### src/rtl/wb_arbiter_pkg.sv
// Shared types for the writeback arbiter: per-channel select bits and FSM states.
package wb_pkg;

    localparam int SEL_PC = 2;
    localparam int SEL_WR = 1;
    localparam int SEL_F  = 0;

    typedef struct packed {
        logic pc_update;
        logic reg_write;
        logic fmode;
    } wb_sel_t;

    typedef enum logic {
        RUN    = 1'b0,
        SETTLE = 1'b1
    } wb_state_e;

endpackage

### src/rtl/wb_arbiter_rr.sv
// Round-robin arbiter: grants the first requester at or after the pointer;
// the pointer moves past the winner only when the grant is consumed.
module rr_arbiter #(
    parameter int N = 3
) (
    input  logic                 clk,
    input  logic                 rst,
    input  logic [N-1:0]         req,
    input  logic                 enable,
    input  logic                 advance,
    output logic [N-1:0]         grant,
    output logic [$clog2(N)-1:0] grant_idx
);

    localparam int IW = $clog2(N);

    logic [IW-1:0] ptr_q, ptr_d;
    logic          found;

    // Two passes: indices at/after the pointer first, then the wrapped-around range.
    always_comb begin
        grant     = '0;
        grant_idx = '0;
        found     = 1'b0;
        for (int unsigned i = 0; i < N; i++) begin
            if (enable && !found && req[i] && (IW'(i) >= ptr_q)) begin
                found     = 1'b1;
                grant[i]  = 1'b1;
                grant_idx = IW'(i);
            end
        end
        for (int unsigned i = 0; i < N; i++) begin
            if (enable && !found && req[i]) begin
                found     = 1'b1;
                grant[i]  = 1'b1;
                grant_idx = IW'(i);
            end
        end
    end

    always_comb begin
        ptr_d = ptr_q;
        if (advance) begin
            ptr_d = (grant_idx == IW'(N - 1)) ? '0 : grant_idx + IW'(1);
        end
    end

    always_ff @(posedge clk) begin
        if (rst) begin
            ptr_q <= '0;
        end else begin
            ptr_q <= ptr_d;
        end
    end

endmodule

### src/rtl/wb_arbiter.sv
// Writeback arbiter: NUM_CH completion sources share one register write port and
// one PC-redirect port. Optional macro WB_BYPASS_EN adds combinational forwarding outputs.
module wb_arbiter
    import wb_pkg::*;
#(
    parameter int NUM_CH = 3,
    parameter int XLEN   = 32,
    parameter int REG_W  = 5
) (
    input  logic                    clk,
    input  logic                    rst,
    input  logic [NUM_CH-1:0]       req_valid,
    output logic [NUM_CH-1:0]       req_ready,
    input  logic [3*NUM_CH-1:0]     req_sel,
    input  logic [XLEN*NUM_CH-1:0]  req_pc,
    input  logic [XLEN*NUM_CH-1:0]  req_data,
    input  logic [REG_W*NUM_CH-1:0] req_rd,
    output logic [NUM_CH-1:0]       done,
    output logic                    wenable,
    output logic                    fmode,
    output logic [REG_W-1:0]        wreg,
    output logic [XLEN-1:0]         wdata,
    output logic                    pcenable,
    output logic [XLEN-1:0]         next_pc
`ifdef WB_BYPASS_EN
    ,
    output logic                    byp_valid,
    output logic                    byp_fmode,
    output logic [REG_W-1:0]        byp_rd,
    output logic [XLEN-1:0]         byp_data
`endif
);

    localparam int IW = $clog2(NUM_CH);

    wb_state_e         state_q, state_d;
    logic [NUM_CH-1:0] grant;
    logic [IW-1:0]     grant_idx;
    logic              xfer;
    wb_sel_t           g_sel;
    logic [XLEN-1:0]   g_pc, g_data;
    logic [REG_W-1:0]  g_rd;
    logic              g_we;

    logic [NUM_CH-1:0] done_q, done_d, pend_q, pend_d;
    logic              we_q, we_d, f_q, f_d, pce_q, pce_d;
    logic [REG_W-1:0]  wreg_q, wreg_d;
    logic [XLEN-1:0]   wdata_q, wdata_d, npc_q, npc_d;

    rr_arbiter #(.N(NUM_CH)) u_rr (
        .clk       (clk),
        .rst       (rst),
        .req       (req_valid),
        .enable    (state_q == RUN),
        .advance   (xfer),
        .grant     (grant),
        .grant_idx (grant_idx)
    );

    assign req_ready = grant;
    assign xfer      = |grant;

    always_comb begin
        g_sel  = '0;
        g_pc   = '0;
        g_data = '0;
        g_rd   = '0;
        for (int unsigned i = 0; i < NUM_CH; i++) begin
            if (grant_idx == IW'(i)) begin
                g_sel  = wb_sel_t'(req_sel[3*i +: 3]);
                g_pc   = req_pc[XLEN*i +: XLEN];
                g_data = req_data[XLEN*i +: XLEN];
                g_rd   = req_rd[REG_W*i +: REG_W];
            end
        end
    end

    // Integer x0 is never written; float f0 is a real register.
    assign g_we = xfer & g_sel.reg_write & ~((g_rd == '0) & ~g_sel.fmode);

    always_comb begin
        state_d = state_q;
        done_d  = '0;
        pend_d  = pend_q;
        we_d    = 1'b0;
        pce_d   = 1'b0;
        f_d     = f_q;
        wreg_d  = wreg_q;
        wdata_d = wdata_q;
        npc_d   = npc_q;
        case (state_q)
            RUN: begin
                if (xfer) begin
                    we_d    = g_we;
                    f_d     = g_sel.fmode;
                    wreg_d  = g_rd;
                    wdata_d = g_data;
                    pce_d   = g_sel.pc_update;
                    npc_d   = g_pc;
                    if (g_sel.pc_update) begin
                        state_d = SETTLE;
                        pend_d  = grant;
                    end else begin
                        done_d  = grant;
                    end
                end
            end
            SETTLE: begin
                done_d  = pend_q;
                pend_d  = '0;
                state_d = RUN;
            end
            default: state_d = RUN;
        endcase
    end

    always_ff @(posedge clk) begin
        if (rst) begin
            state_q <= RUN;
            done_q  <= '0;
            pend_q  <= '0;
            we_q    <= 1'b0;
            f_q     <= 1'b0;
            pce_q   <= 1'b0;
            wreg_q  <= '0;
            wdata_q <= '0;
            npc_q   <= '0;
        end else begin
            state_q <= state_d;
            done_q  <= done_d;
            pend_q  <= pend_d;
            we_q    <= we_d;
            f_q     <= f_d;
            pce_q   <= pce_d;
            wreg_q  <= wreg_d;
            wdata_q <= wdata_d;
            npc_q   <= npc_d;
        end
    end

    assign done     = done_q;
    assign wenable  = we_q;
    assign fmode    = f_q;
    assign wreg     = wreg_q;
    assign wdata    = wdata_q;
    assign pcenable = pce_q;
    assign next_pc  = npc_q;

`ifdef WB_BYPASS_EN
    assign byp_valid = g_we;
    assign byp_fmode = g_sel.fmode;
    assign byp_rd    = g_rd;
    assign byp_data  = g_data;
`endif

endmodule

### config.mk
export PLATFORM = asap7
export DESIGN_NAME = wb_arbiter
export DESIGN_NICKNAME = d
export VERILOG_FILES = /design/src/rtl/wb_arbiter_pkg.sv /design/src/rtl/wb_arbiter_rr.sv /design/src/rtl/wb_arbiter.sv
export SDC_FILE = /design/constraint.sdc
export NUM_CORES = 1
export LEC_CHECK = 0
export ABC_AREA = 0
export BUFFER_PORTS_ARGS = -buffer_cell BUFx4_ASAP7_75t_R
export CORE_MARGIN = 1.5
export CORE_UTILIZATION = 46
export CORNER = TC
export CTS_CLUSTER_SIZE = 16
export DETAILED_ROUTE_END_ITERATION = 10
export GPL_TIMING_DRIVEN = 0
export PLACE_DENSITY = 0.82
export SLEW_MARGIN = 10
export SYNTH_ARGS = -nofsm -noshare
export SYNTH_HDL_FRONTEND = slang
export SYNTH_SLANG_ARGS = --single-unit
### constraint.sdc
# times in ps, capacitances in fF
create_clock -name clk -period 409 [get_ports clk]
set_clock_uncertainty 15 [all_clocks]
set_input_delay 40.9 -clock clk [delete_from_list [all_inputs] [get_ports clk]]
set_output_delay 40.9 -clock clk [all_outputs]
set_load 5 [all_outputs]
==> metrics.md, run 1 <==
| Metric | Value |
|---|---|
| Critical Setup Path Class | flop to primary output |
| CTS tree | built |
| Hold path start | req_pc[22] |
| Post-CTS Resized | 0 |
| Initial Util | 0.473 |
| Die Y | 14.9 µm |
| Min-Delay Path Depth | 3 |
| Crit path launch | u_rr.ptr_q[1] |
| Netlist area before placement | 65.2 µm² |
| Clock share of power | 0.177 |
| Status | complete, no violations |
| Syn. warnings | 1 |
| CTS Buf Count | 9 |
| Clock tree sinks | 81 |
| Synthesized instance count | 539 |
| WL/cell | 2.38 µm |
| Fillcell total | 655 |
| Port Buffer Count | 298 |
| Main synth FF type | DFFHQNx1 |
| XOR/XNOR Fraction of Synth Area | 0 |
| Io pins | 299 |
| Power Density | 7750 nW/µm² |
| Max Buffers Root-to-Sink | 2 |
| CTS Root Cell | BUFx4 |
| Total GRT Usage | 0.130 |
| LEAKAGE | 95.8 nW |
| Antenna Cells | 0 |
| Fmax achieved | 2570 MHz |
| Placed wire-length estimate | 1.91 mm |
| R2R Setup Slk | 73 ps |
| Via count | 7134 |
| Psw | 0.000287 W |
| Adder-Cell Fraction of Synth Area | 0 |
| Sum of negative setup slack | 0 ps |
| # rows | 43 |
| Die area | 222 µm² |
| Detailed Route Iter0 Violations | 177 |
| DIE WIDTH | 14.9 µm |
| Cell variety after synth | 26 |
| Routability cong. | 0.598 |
| Gate power share | 0.465 |
| Post-CTS setup buffer count | 0 |
| Share of cells above drive strength 1 | 0.547 |
| Hold crit path type | input port to flop |
| Seq. cell area | 23.6 µm² |
| First-pass GRT wire length | 3.69 mm |
| CP endpoint kind | primary output |
| Setup ws final | 20.2 ps |
| Crit path DAT | 333 ps |
| Final hold viol count | 0 |
| Final setup viols | 0 |
| Simple-gate portion of the synthesized area | 0.122 |
| Worst relative slew slack | 0.729 |
| DRC Markers | 0 |
| Core area | 138 µm² |
| Syn avg cell area | 0.121 µm² |
| Unrepaired setup endpoints after global routing | false |
| Slew @ Worst Pin | 86.8 ps |
| Yosys reg bits | 81 |
| Nets@finish | 1160 |
| Multi-input gate area | 32.5 µm² |
| Crit path max fanout | 19 |
| Startpoint Class | flop |
| CP required | 353 ps |
| Worst-Skew Late Latency | 65 ps |
| R2R Path Start | state_q |
| Sequential share of the synthesized area | 0.362 |
| WHS | 4.87 ps |
| Leading cell type in the layout, fill and taps excluded | BUFx4 |
| Max-Cap Viols | 0 |
| Final worst path period share | 0.951 |
| Most frequent cells in the layout | BUFx4, BUFx2, INVx1 |
| Largest family of logic cells by synthesized area | compound AO/OA/AOI/OAI gates |
| Largest net degree at the start of global routing | 14 |
| Final min period | 389 ps |
| Clock input transition at the sequential cells of the worst setup and hold paths | 26 ps |
| Vias per cell | 6.93 |
| Grt ovf | 0 |
| VDD IR max | 3.58 mV |
| Final WL | 2.45 mm |
| Vias in the first global route | 6817 |
| Maximum level of the CTS H-tree | 3 |
| Mapped Nets | 760 |
| Async SR Flop Fraction | 0 |
| Antenna viol nets, final | 0 |
| Sw Share | 0.348 |
| Post-synthesis compound-gate area fraction | 0.375 |
| Area added between synthesis and finish | 63.2% |
| Pre-CTS setup slack | 79.6 ps |
| Cells on worst reg2reg path | 8 |
| First drt pass iteration count | 4 |
| Sequential power share | 0.358 |
| Fin. max-slew vios | 0 |
| Internal | 0.000538 W |
[worst max-delay path, cell delays in order, from the launching register on]
cell and delay [ps]:
DFFHQNx1 63, INVx1 23, OR3x1 33, AO21x1 32
INVx1 20, BUFx2 46, BUFx4 46
[kinds of logic after synthesis]
logic type             count (synthesis)
buffers and inverters                175
flip-flops                            81
AND/OR/NAND/NOR                       90
AO/OA/AOI/OAI                        193
[what timing repair did]
action                                  CTS  global route
endpoints found under the hold margin    44             4
hold buffers                             88             4
endpoints found under the setup margin    0             1
[cells in the mapped netlist (3+ instances only)]
master | count | area share
AO221x1 | 46 | 0.10
AO21x1 | 22 | 0.029
OAI22x1 | 44 | 0.098
OR2x2 | 7 | 0.0094
AND2x2 | 16 | 0.021
OA211x2 | 18 | 0.032
AO32x1 | 28 | 0.050
AND3x1 | 5 | 0.0067
INVx2 | 3 | 0.0027
OR3x1 | 9 | 0.012
INVx1 | 128 | 0.086
NOR2x1 | 48 | 0.064
DFFHQNx1 | 81 | 0.36
BUFx2 | 40 | 0.045
AO22x1 | 8 | 0.016
OA21x2 | 21 | 0.033
[cell type report]
type	instances	area share
timing repair buffer	390	0.349
multi-input combinational	283	0.305
sequential	81	0.222
inverter	131	0.0542
buffer	43	0.0311
tap	86	0.0236
clock buffer	12	0.0127
clock inverter	4	0.00274
[power by group through the flow]
| stage | Sequential (W) | Combinational (W) | Clock [W] |
|---|---|---|---|
| 6_report | 0.000296 | 0.000383 | 0.000146 |
| 5_1_grt | 0.000297 | 0.000398 | 0.000154 |
| 4_1_cts | 0.000295 | 0.000381 | 0.000147 |
| 3_5_place_dp | 0.000305 | 0.000356 | 0 |
| 3_3_place_gp | 0.000304 | 0.000353 | 0 |
| 2_1_floorplan | 0.000303 | 0.000216 | 0 |
[metal layers]
metal  global-route usage  routed length (µm)  vias to the layer above
M1                      -                   -                     2678
M2                  0.252                 754                     3551
M3                  0.235                1030                      719
M4                 0.0788                 419                      186
M5                 0.0821                 247                        0
M6                      0                   0                        0
M7                      0                   0                        -
[state kept, by name (all words and copies together), names as in the netlist]
register / cells
next_pc: 32
wdata: 32
wreg: 5
done: 3
pend_q: 3
u_rr.ptr_q: 2
fmode: 1
pcenable: 1
state_q: 1
wenable: 1
[per-stage QoR]
stage | total power [W] | instances | utilization | cell area, µm²
floorplan | 0.000519 | 539 | - | 65.2
finish | 0.000825 | 1030 | 0.772 | 106
global placement | 0.000657 | 923 | 0.712 | 98.2
detailed placement | 0.000661 | 923 | 0.712 | 98.2
CTS | 0.000824 | 1027 | 0.770 | 106
global route | 0.000849 | 1030 | 0.772 | 106
[final timing paths]
| check | to |
|---|---|
| setup / recovery | req_ready[2] |
| hold / removal | next_pc[22] |
| setup reg to reg | wdata[15] |
| hold reg to reg | next_pc[29] |
Power figures use the tool's default switching activity.
==> run 2: changes to the inputs <==
--- a/config.mk
+++ b/config.mk
@@ -14,6 +14,7 @@
 export DETAILED_ROUTE_END_ITERATION = 10
 export GPL_TIMING_DRIVEN = 0
 export PLACE_DENSITY = 0.82
+export SETUP_SLACK_MARGIN = 50.0
 export SLEW_MARGIN = 10
 export SYNTH_ARGS = -nofsm -noshare
 export SYNTH_HDL_FRONTEND = slang
==> constraint.sdc (replaced) <==
# times in ps, capacitances in fF
create_clock -name clk -period 409 [get_ports clk]
set_clock_uncertainty 15 [all_clocks]
set_input_delay 20.45 -clock clk [delete_from_list [all_inputs] [get_ports clk]]
set_output_delay 20.45 -clock clk [all_outputs]
set_load 5 [all_outputs]
==> metrics.md, run 2 (synthesis gave the netlist of run 1 again) <==
| Metric | Value |
|---|---|
| Status | complete, no violations |
| Via count | 8207 (+15%) |
| Sw Share | 0.351 (+0.00317) |
| Most Used Layer, Global Route | M3 |
| Grt ovf | 0 (unchanged) |
| Most frequent cells in the layout | BUFx4, BUFx2, INVx1 |
| Crit path launch | state_q |
| Final hold viol count | 0 (unchanged) |
| Final worst path period share | 0.874 (-0.0771) |
| Vias in the first global route | 7491 (+9.9%) |
| Clock input transition at the sequential cells of the worst setup and hold paths | 28 ps (about the same) |
| Clock tree sinks | 81 (unchanged) |
| Die Y | 14.9 µm (unchanged) |
| Nets@finish | 1318 (+14%) |
| First-pass GRT wire length | 4.03 mm (+9.4%) |
| Leading cell type in the layout, fill and taps excluded | BUFx4 |
| WL/cell | 2.44 µm (+2.7%) |
| Crit path capture | next_pc[13] |
| Worst-Skew Late Latency | 65 ps (about the same) |
| Min-Delay Path Depth | 5 (+2) |
| Global-route M2 utilization | 0.265 (+0.0126) |
| CP required | 447 ps (+94 ps) |
| LEAKAGE | 108 nW (+13%) |
| Fmax achieved | 2800 MHz (+8.8%) |
| Final WL | 2.90 mm (+18%) |
| First drt pass iteration count | 4 (unchanged) |
| CTS tree | built |
| Power Total | 0.000882 W (+7.0%) |
| Multi-input gate area | 32.5 µm² (unchanged) |
| CTS Buf Count | 9 (unchanged) |
| Unrepaired setup endpoints after global routing | true |
| Sum of negative setup slack | 0 ps (unchanged) |
| Port Buffer Count | 298 (unchanged) |
| Final min period | 357 ps (-31.5 ps) |
| Setup ws final | 51.7 ps (+31.5 ps) |
| Detailed Route Iter0 Violations | 217 (+23%) |
| Worst relative slew slack | 0.724 (-0.00494) |
| M3 GRT Util | 0.278 (+0.0432) |
| Max-Cap Viols | 0 (unchanged) |
| Maximum level of the CTS H-tree | 3 (unchanged) |
| # rows | 43 (unchanged) |
| DIE WIDTH | 14.9 µm (unchanged) |
| Antenna viol nets, final | 0 (unchanged) |
| CTS Root Cell | BUFx4 |
| R2r endpoint | next_pc[13] |
| Crit path max fanout | 10 (-9) |
| Gate power share | 0.495 (+0.030) |
| Critical Setup Path Class | flop to flop |
| Total GRT Usage | 0.144 (+0.0131) |
| Sequential power share | 0.336 (-0.022) |
| Final setup viols | 0 (unchanged) |
| Core area | 138 µm² (unchanged) |
| Grt M4 use | 0.0804 (+0.00157) |
| Power Density | 7470 nW/µm² (-3.6%) |
| Max Buffers Root-to-Sink | 2 (unchanged) |
| Die area | 222 µm² (unchanged) |
| Area added between synthesis and finish | 81.0% |
| R2R Setup Slk | 52 ps (-21 ps) |
| Slew @ Worst Pin | 88.3 ps (+1.58 ps) |
| Psw | 0.000309 W (+7.9%) |
| Fillcell total | 522 (-20%) |
| R2R Path Start | state_q |
| CP endpoint kind | flop |
| Io pins | 299 (unchanged) |
| Internal | 0.000573 W (+6.4%) |
| Largest net degree at the start of global routing | 14 (unchanged) |
| Antenna Cells | 0 (unchanged) |
| Pre-CTS setup slack | 85.1 ps (+5.47 ps) |
| Vias per cell | 6.91 (-0.26%) |
| Clock share of power | 0.169 (-0.008) |
| Placed wire-length estimate | 1.91 mm (unchanged) |
| DRC Markers | 0 (unchanged) |
| Seq. cell area | 23.6 µm² (unchanged) |
| Fin. max-slew vios | 0 (unchanged) |
| Initial Util | 0.473 (unchanged) |
| Cells on worst reg2reg path | 9 (+1) |
| Hold crit path type | input port to flop |
| VDD IR max | 4.08 mV (+14%) |
| Crit path DAT | 395 ps (+62 ps) |
| Startpoint Class | flop |
| Routability cong. | 0.598 (unchanged) |
| Share of cells above drive strength 1 | 0.613 (+0.0668) |
[run 2: per-layer routing]
| layer | vias to the layer above | routed length (µm) |
|---|---|---|
| M7 | - | 0 |
| M6 | 0 | 0 |
| M5 | 2 | 253 |
| M4 | 195 | 466 |
| M3 | 861 | 1370 |
| M2 | 4155 | 818 |
| M1 | 2994 | - |
[run 2: critical path, stage by stage, from the launching register on]
cell      delay (ps)
DFFHQNx1          69
OA211x2           50
BUFx6f            21
OAI21x1           12
BUFx2             45
BUFx2             51
OAI22x1           21
BUFx2             25
NOR2x1            11
BUFx2             19
[run 2: stage by stage]
stage	cells	area (µm²)	hold slack (ps)	utilization
final	1188	118	2.04	0.856
after global routing	1188	118	-0.378	0.856
after CTS	1129	114	-9.69	0.824
after detailed placement	923	98.2	41.3	0.712
after global placement	923	98.2	41.1	0.712
after floorplan	539	65.2	15.7	-
[run 2: power groups by stage]
stage          Combinational [W]  Sequential (W)  Clock (W)
2_1_floorplan           0.000216        0.000303          0
3_3_place_gp            0.000353        0.000304          0
3_5_place_dp            0.000356        0.000305          0
4_1_cts                 0.000410        0.000295   0.000147
5_1_grt                 0.000450        0.000298   0.000157
6_report                0.000437        0.000297   0.000149
[run 2: cell type report]
cell class | instances | area share
Clock buffer | 12 | 0.0115
Tap cell | 86 | 0.0212
Buffer | 44 | 0.0294
Clock inverter | 4 | 0.00247
Timing Repair Buffer | 547 | 0.411
Multi-Input combinational cell | 283 | 0.275
Sequential cell | 81 | 0.200
Inverter | 131 | 0.0491
[run 2: how the worst min path moves through the flow]
stage / startpoint / to / slack [ps]
global route: req_data[44] / wdata[12] / -0.4
detailed placement: req_data[2] / wdata[2] / 41
finish: req_data[39] / wdata[7] / 2
global placement: req_pc[17] / next_pc[17] / 41
CTS: req_pc[76] / next_pc[12] / -10
floorplan: req_data[1] / wdata[1] / 16
[run 2: repair_timing]
item / in CTS / in global routing
hold buffers: 189 / 59
hold endpoints to repair: 70 / 32
resized for setup: 2 / 3
gates cloned: 0 / 0
setup buffers: 1 / 0
endpoints found under the setup margin: 1 / 27
==> run 3: changes to the inputs <==
--- a/config.mk
+++ b/config.mk
@@ -6,14 +6,17 @@
 export NUM_CORES = 1
 export LEC_CHECK = 0
 export ABC_AREA = 0
+export ABC_CLOCK_PERIOD_IN_PS = 409
 export BUFFER_PORTS_ARGS = -buffer_cell BUFx4_ASAP7_75t_R
+export CELL_PAD_IN_SITES_DETAIL_PLACEMENT = 1
+export CELL_PAD_IN_SITES_GLOBAL_PLACEMENT = 1
 export CORE_MARGIN = 1.5
-export CORE_UTILIZATION = 46
+export CORE_UTILIZATION = 33
 export CORNER = TC
 export CTS_CLUSTER_SIZE = 16
 export DETAILED_ROUTE_END_ITERATION = 10
 export GPL_TIMING_DRIVEN = 0
-export PLACE_DENSITY = 0.82
+export PLACE_DENSITY_LB_ADDON = 0.1
 export SETUP_SLACK_MARGIN = 50.0
 export SLEW_MARGIN = 10
 export SYNTH_ARGS = -nofsm -noshare
==> metrics.md, run 3 (synthesis gave the netlist of run 1 again) <==
| Metric | Value |
|---|---|
| DIE WIDTH | 17.1 µm (+14%) |
| WL/cell | 2.42 µm (-1.0%) |
| Crit path DAT | 393 ps (-2 ps) |
| Startpoint Class | flop |
| Via count | 7759 (-5.5%) |
| LEAKAGE | 107 nW (-0.64%) |
| # rows | 51 (+19%) |
| Crit path max fanout | 10 (unchanged) |
| Cells on worst reg2reg path | 10 (+1) |
| Die area | 291 µm² (+31%) |
| Global-route M2 utilization | 0.226 (-0.0383) |
| Final Util | 0.610 (-0.246) |
| Io pins | 299 (unchanged) |
| Power Density | 7350 nW/µm² (-1.6%) |
| Most Used Layer, Global Route | M2 |
| Nets@finish | 1312 (-0.46%) |
| DRC Markers | 0 (unchanged) |
| Core area | 193 µm² (+40%) |
| CP endpoint kind | flop |
| Final setup viols | 0 (unchanged) |
| Status | complete, no violations |
| Most frequent cells in the layout | BUFx4, BUFx2, INVx1 |
| Clock input transition at the sequential cells of the worst setup and hold paths | 26 ps (about the same) |
| Max-Cap Viols | 0 (unchanged) |
| Port Buffer Count | 298 (unchanged) |
| Total GRT Usage | 0.115 (-0.0288) |
| Fillcell total | 1613 (+210%) |
| Final WL | 2.90 mm (-0.28%) |
| Antenna viol nets, final | 0 (unchanged) |
| Routability cong. | 0.558 (-6.7%) |
| R2R Setup Slk | 52 ps (about the same) |
| Worst-Skew Late Latency | 65 ps (about the same) |
| CTS tree | built |
| Min-Delay Path Depth | 5 (unchanged) |
| Fmax achieved | 2800 MHz (+0.19%) |
| Leading cell type in the layout, fill and taps excluded | BUFx4 |
| Largest net degree at the start of global routing | 13 (-1) |
| M3 GRT Util | 0.223 (-0.0553) |
| Final worst path period share | 0.872 (-0.00166) |
| Critical Setup Path Class | flop to flop |
| Detailed Route Iter0 Violations | 108 (-50%) |
| R2R Path Start | u_rr.ptr_q[1] |
| Clock tree sinks | 81 (unchanged) |
| Sum of negative setup slack | 0 ps (unchanged) |
| Final hold viol count | 0 (unchanged) |
| Antenna Cells | 0 (unchanged) |
| Grt ovf | 0 (unchanged) |
| First-pass GRT wire length | 4.15 mm (+2.9%) |
| Slew @ Worst Pin | 89.5 ps (+1.13 ps) |
| Fin. max-slew vios | 0 (unchanged) |
| VDD IR max | 1.98 mV (-51%) |
| Vias in the first global route | 7668 (+2.4%) |
| Initial Util | 0.337 (-0.136) |
| Hold path start | req_data[40] |
| Vias per cell | 6.48 (-6.2%) |
| Worst relative slew slack | 0.720 (-0.00352) |
| First drt pass iteration count | 4 (unchanged) |
| Die Y | 17.1 µm (+14%) |
| Maximum level of the CTS H-tree | 3 (unchanged) |
| CP required | 446 ps (about the same) |
| R2r endpoint | next_pc[19] |
| CTS Buf Count | 9 (unchanged) |
| Area added between synthesis and finish | 80.8% |
| Final min period | 357 ps (-0.678 ps) |
| Max Buffers Root-to-Sink | 2 (unchanged) |
| Unrepaired setup endpoints after global routing | true |
| Hold crit path type | input port to flop |
| Placed wire-length estimate | 2.02 mm (+5.5%) |
| Grt M4 use | 0.0613 (-0.0191) |
| Hold EP | wdata[8] |
| CTS Root Cell | BUFx4 |
| Share of cells above drive strength 1 | 0.611 (-0.00247) |
[run 3: changes by cell type in the layout (fill, tap and decap cells not counted), sizes merged]
cell	change
BUF	-5
INV	-2
[run 3: critical path: stages (launching register included)]
cell and delay, ps:
DFFHQNx1 61, BUFx3 26, OA211x2 33, BUFx6f 21, OAI21x1 12, BUFx2 45
BUFx2 52, OAI22x1 19, BUFx2 24, NOR2x1 11, BUFx2 19
[run 3: what timing repair did]
action / CTS / global route
setup endpoints to repair: 2 / 27
resized for setup: 4 / 2
hold buffers: 192 / 49
setup buffers: 1 / 1
pin swaps: 0 / 0
endpoints found under the hold margin: 69 / 27
[run 3: area by class of cell]
cell class              instances  area (µm²)  share of cell area
multi-input cells             283        32.5               0.275
clock inverters                 2       0.146             0.00124
well taps                     102        2.97              0.0252
clock buffers                  13        1.34              0.0114
inverters                     131        5.80              0.0492
repair buffers                541        48.2               0.408
plain buffers                  44        3.46              0.0293
flip-flops and latches         81        23.6               0.200
[run 3: how the worst max path moves through the flow]
| stage | from | to | slack, ps | cells past startpoint |
|---|---|---|---|---|
| finish | u_rr.ptr_q[1] | next_pc[19] | 52 | 10 |
| detailed placement | u_rr.ptr_q[0] | pend_q[0] | 83 | 8 |
| CTS | u_rr.ptr_q[1] | req_ready[2] | 52 | 7 |
| global placement | u_rr.ptr_q[0] | pend_q[1] | 85 | 8 |
| global route | u_rr.ptr_q[1] | next_pc[18] | 45 | 10 |
| floorplan | u_rr.ptr_q[0] | pend_q[0] | 111 | 8 |
[run 3: per-layer routing]
layer / routed length [µm] / vias up
M1: - / 2981
M2: 993 / 3983
M3: 1290 / 605
M4: 386 / 186
M5: 222 / 2
M6: 0 / 2
M7: 0 / -
[run 3: where the power goes]
part	total [W]	switching [W]	internal (W)
clock network	0.000140	0.0000824	0.0000574
logic	0.000431	0.000204	0.000228
registers	0.000296	0.0000148	0.000281
[run 3: metrics by stage]
step,setup WS [ps],power (W),hold WS [ps],std cells,cell area [µm²]
floorplan,111,0.000519,15.7,539,65.2
global placement,85.1,0.000661,41.0,939,98.6
detailed placement,83.3,0.000664,41.3,939,98.6
CTS,51.5,0.000850,-6.91,1147,114
global route,44.8,0.000894,0.0127,1197,118
finish,52.4,0.000867,3.48,1197,118
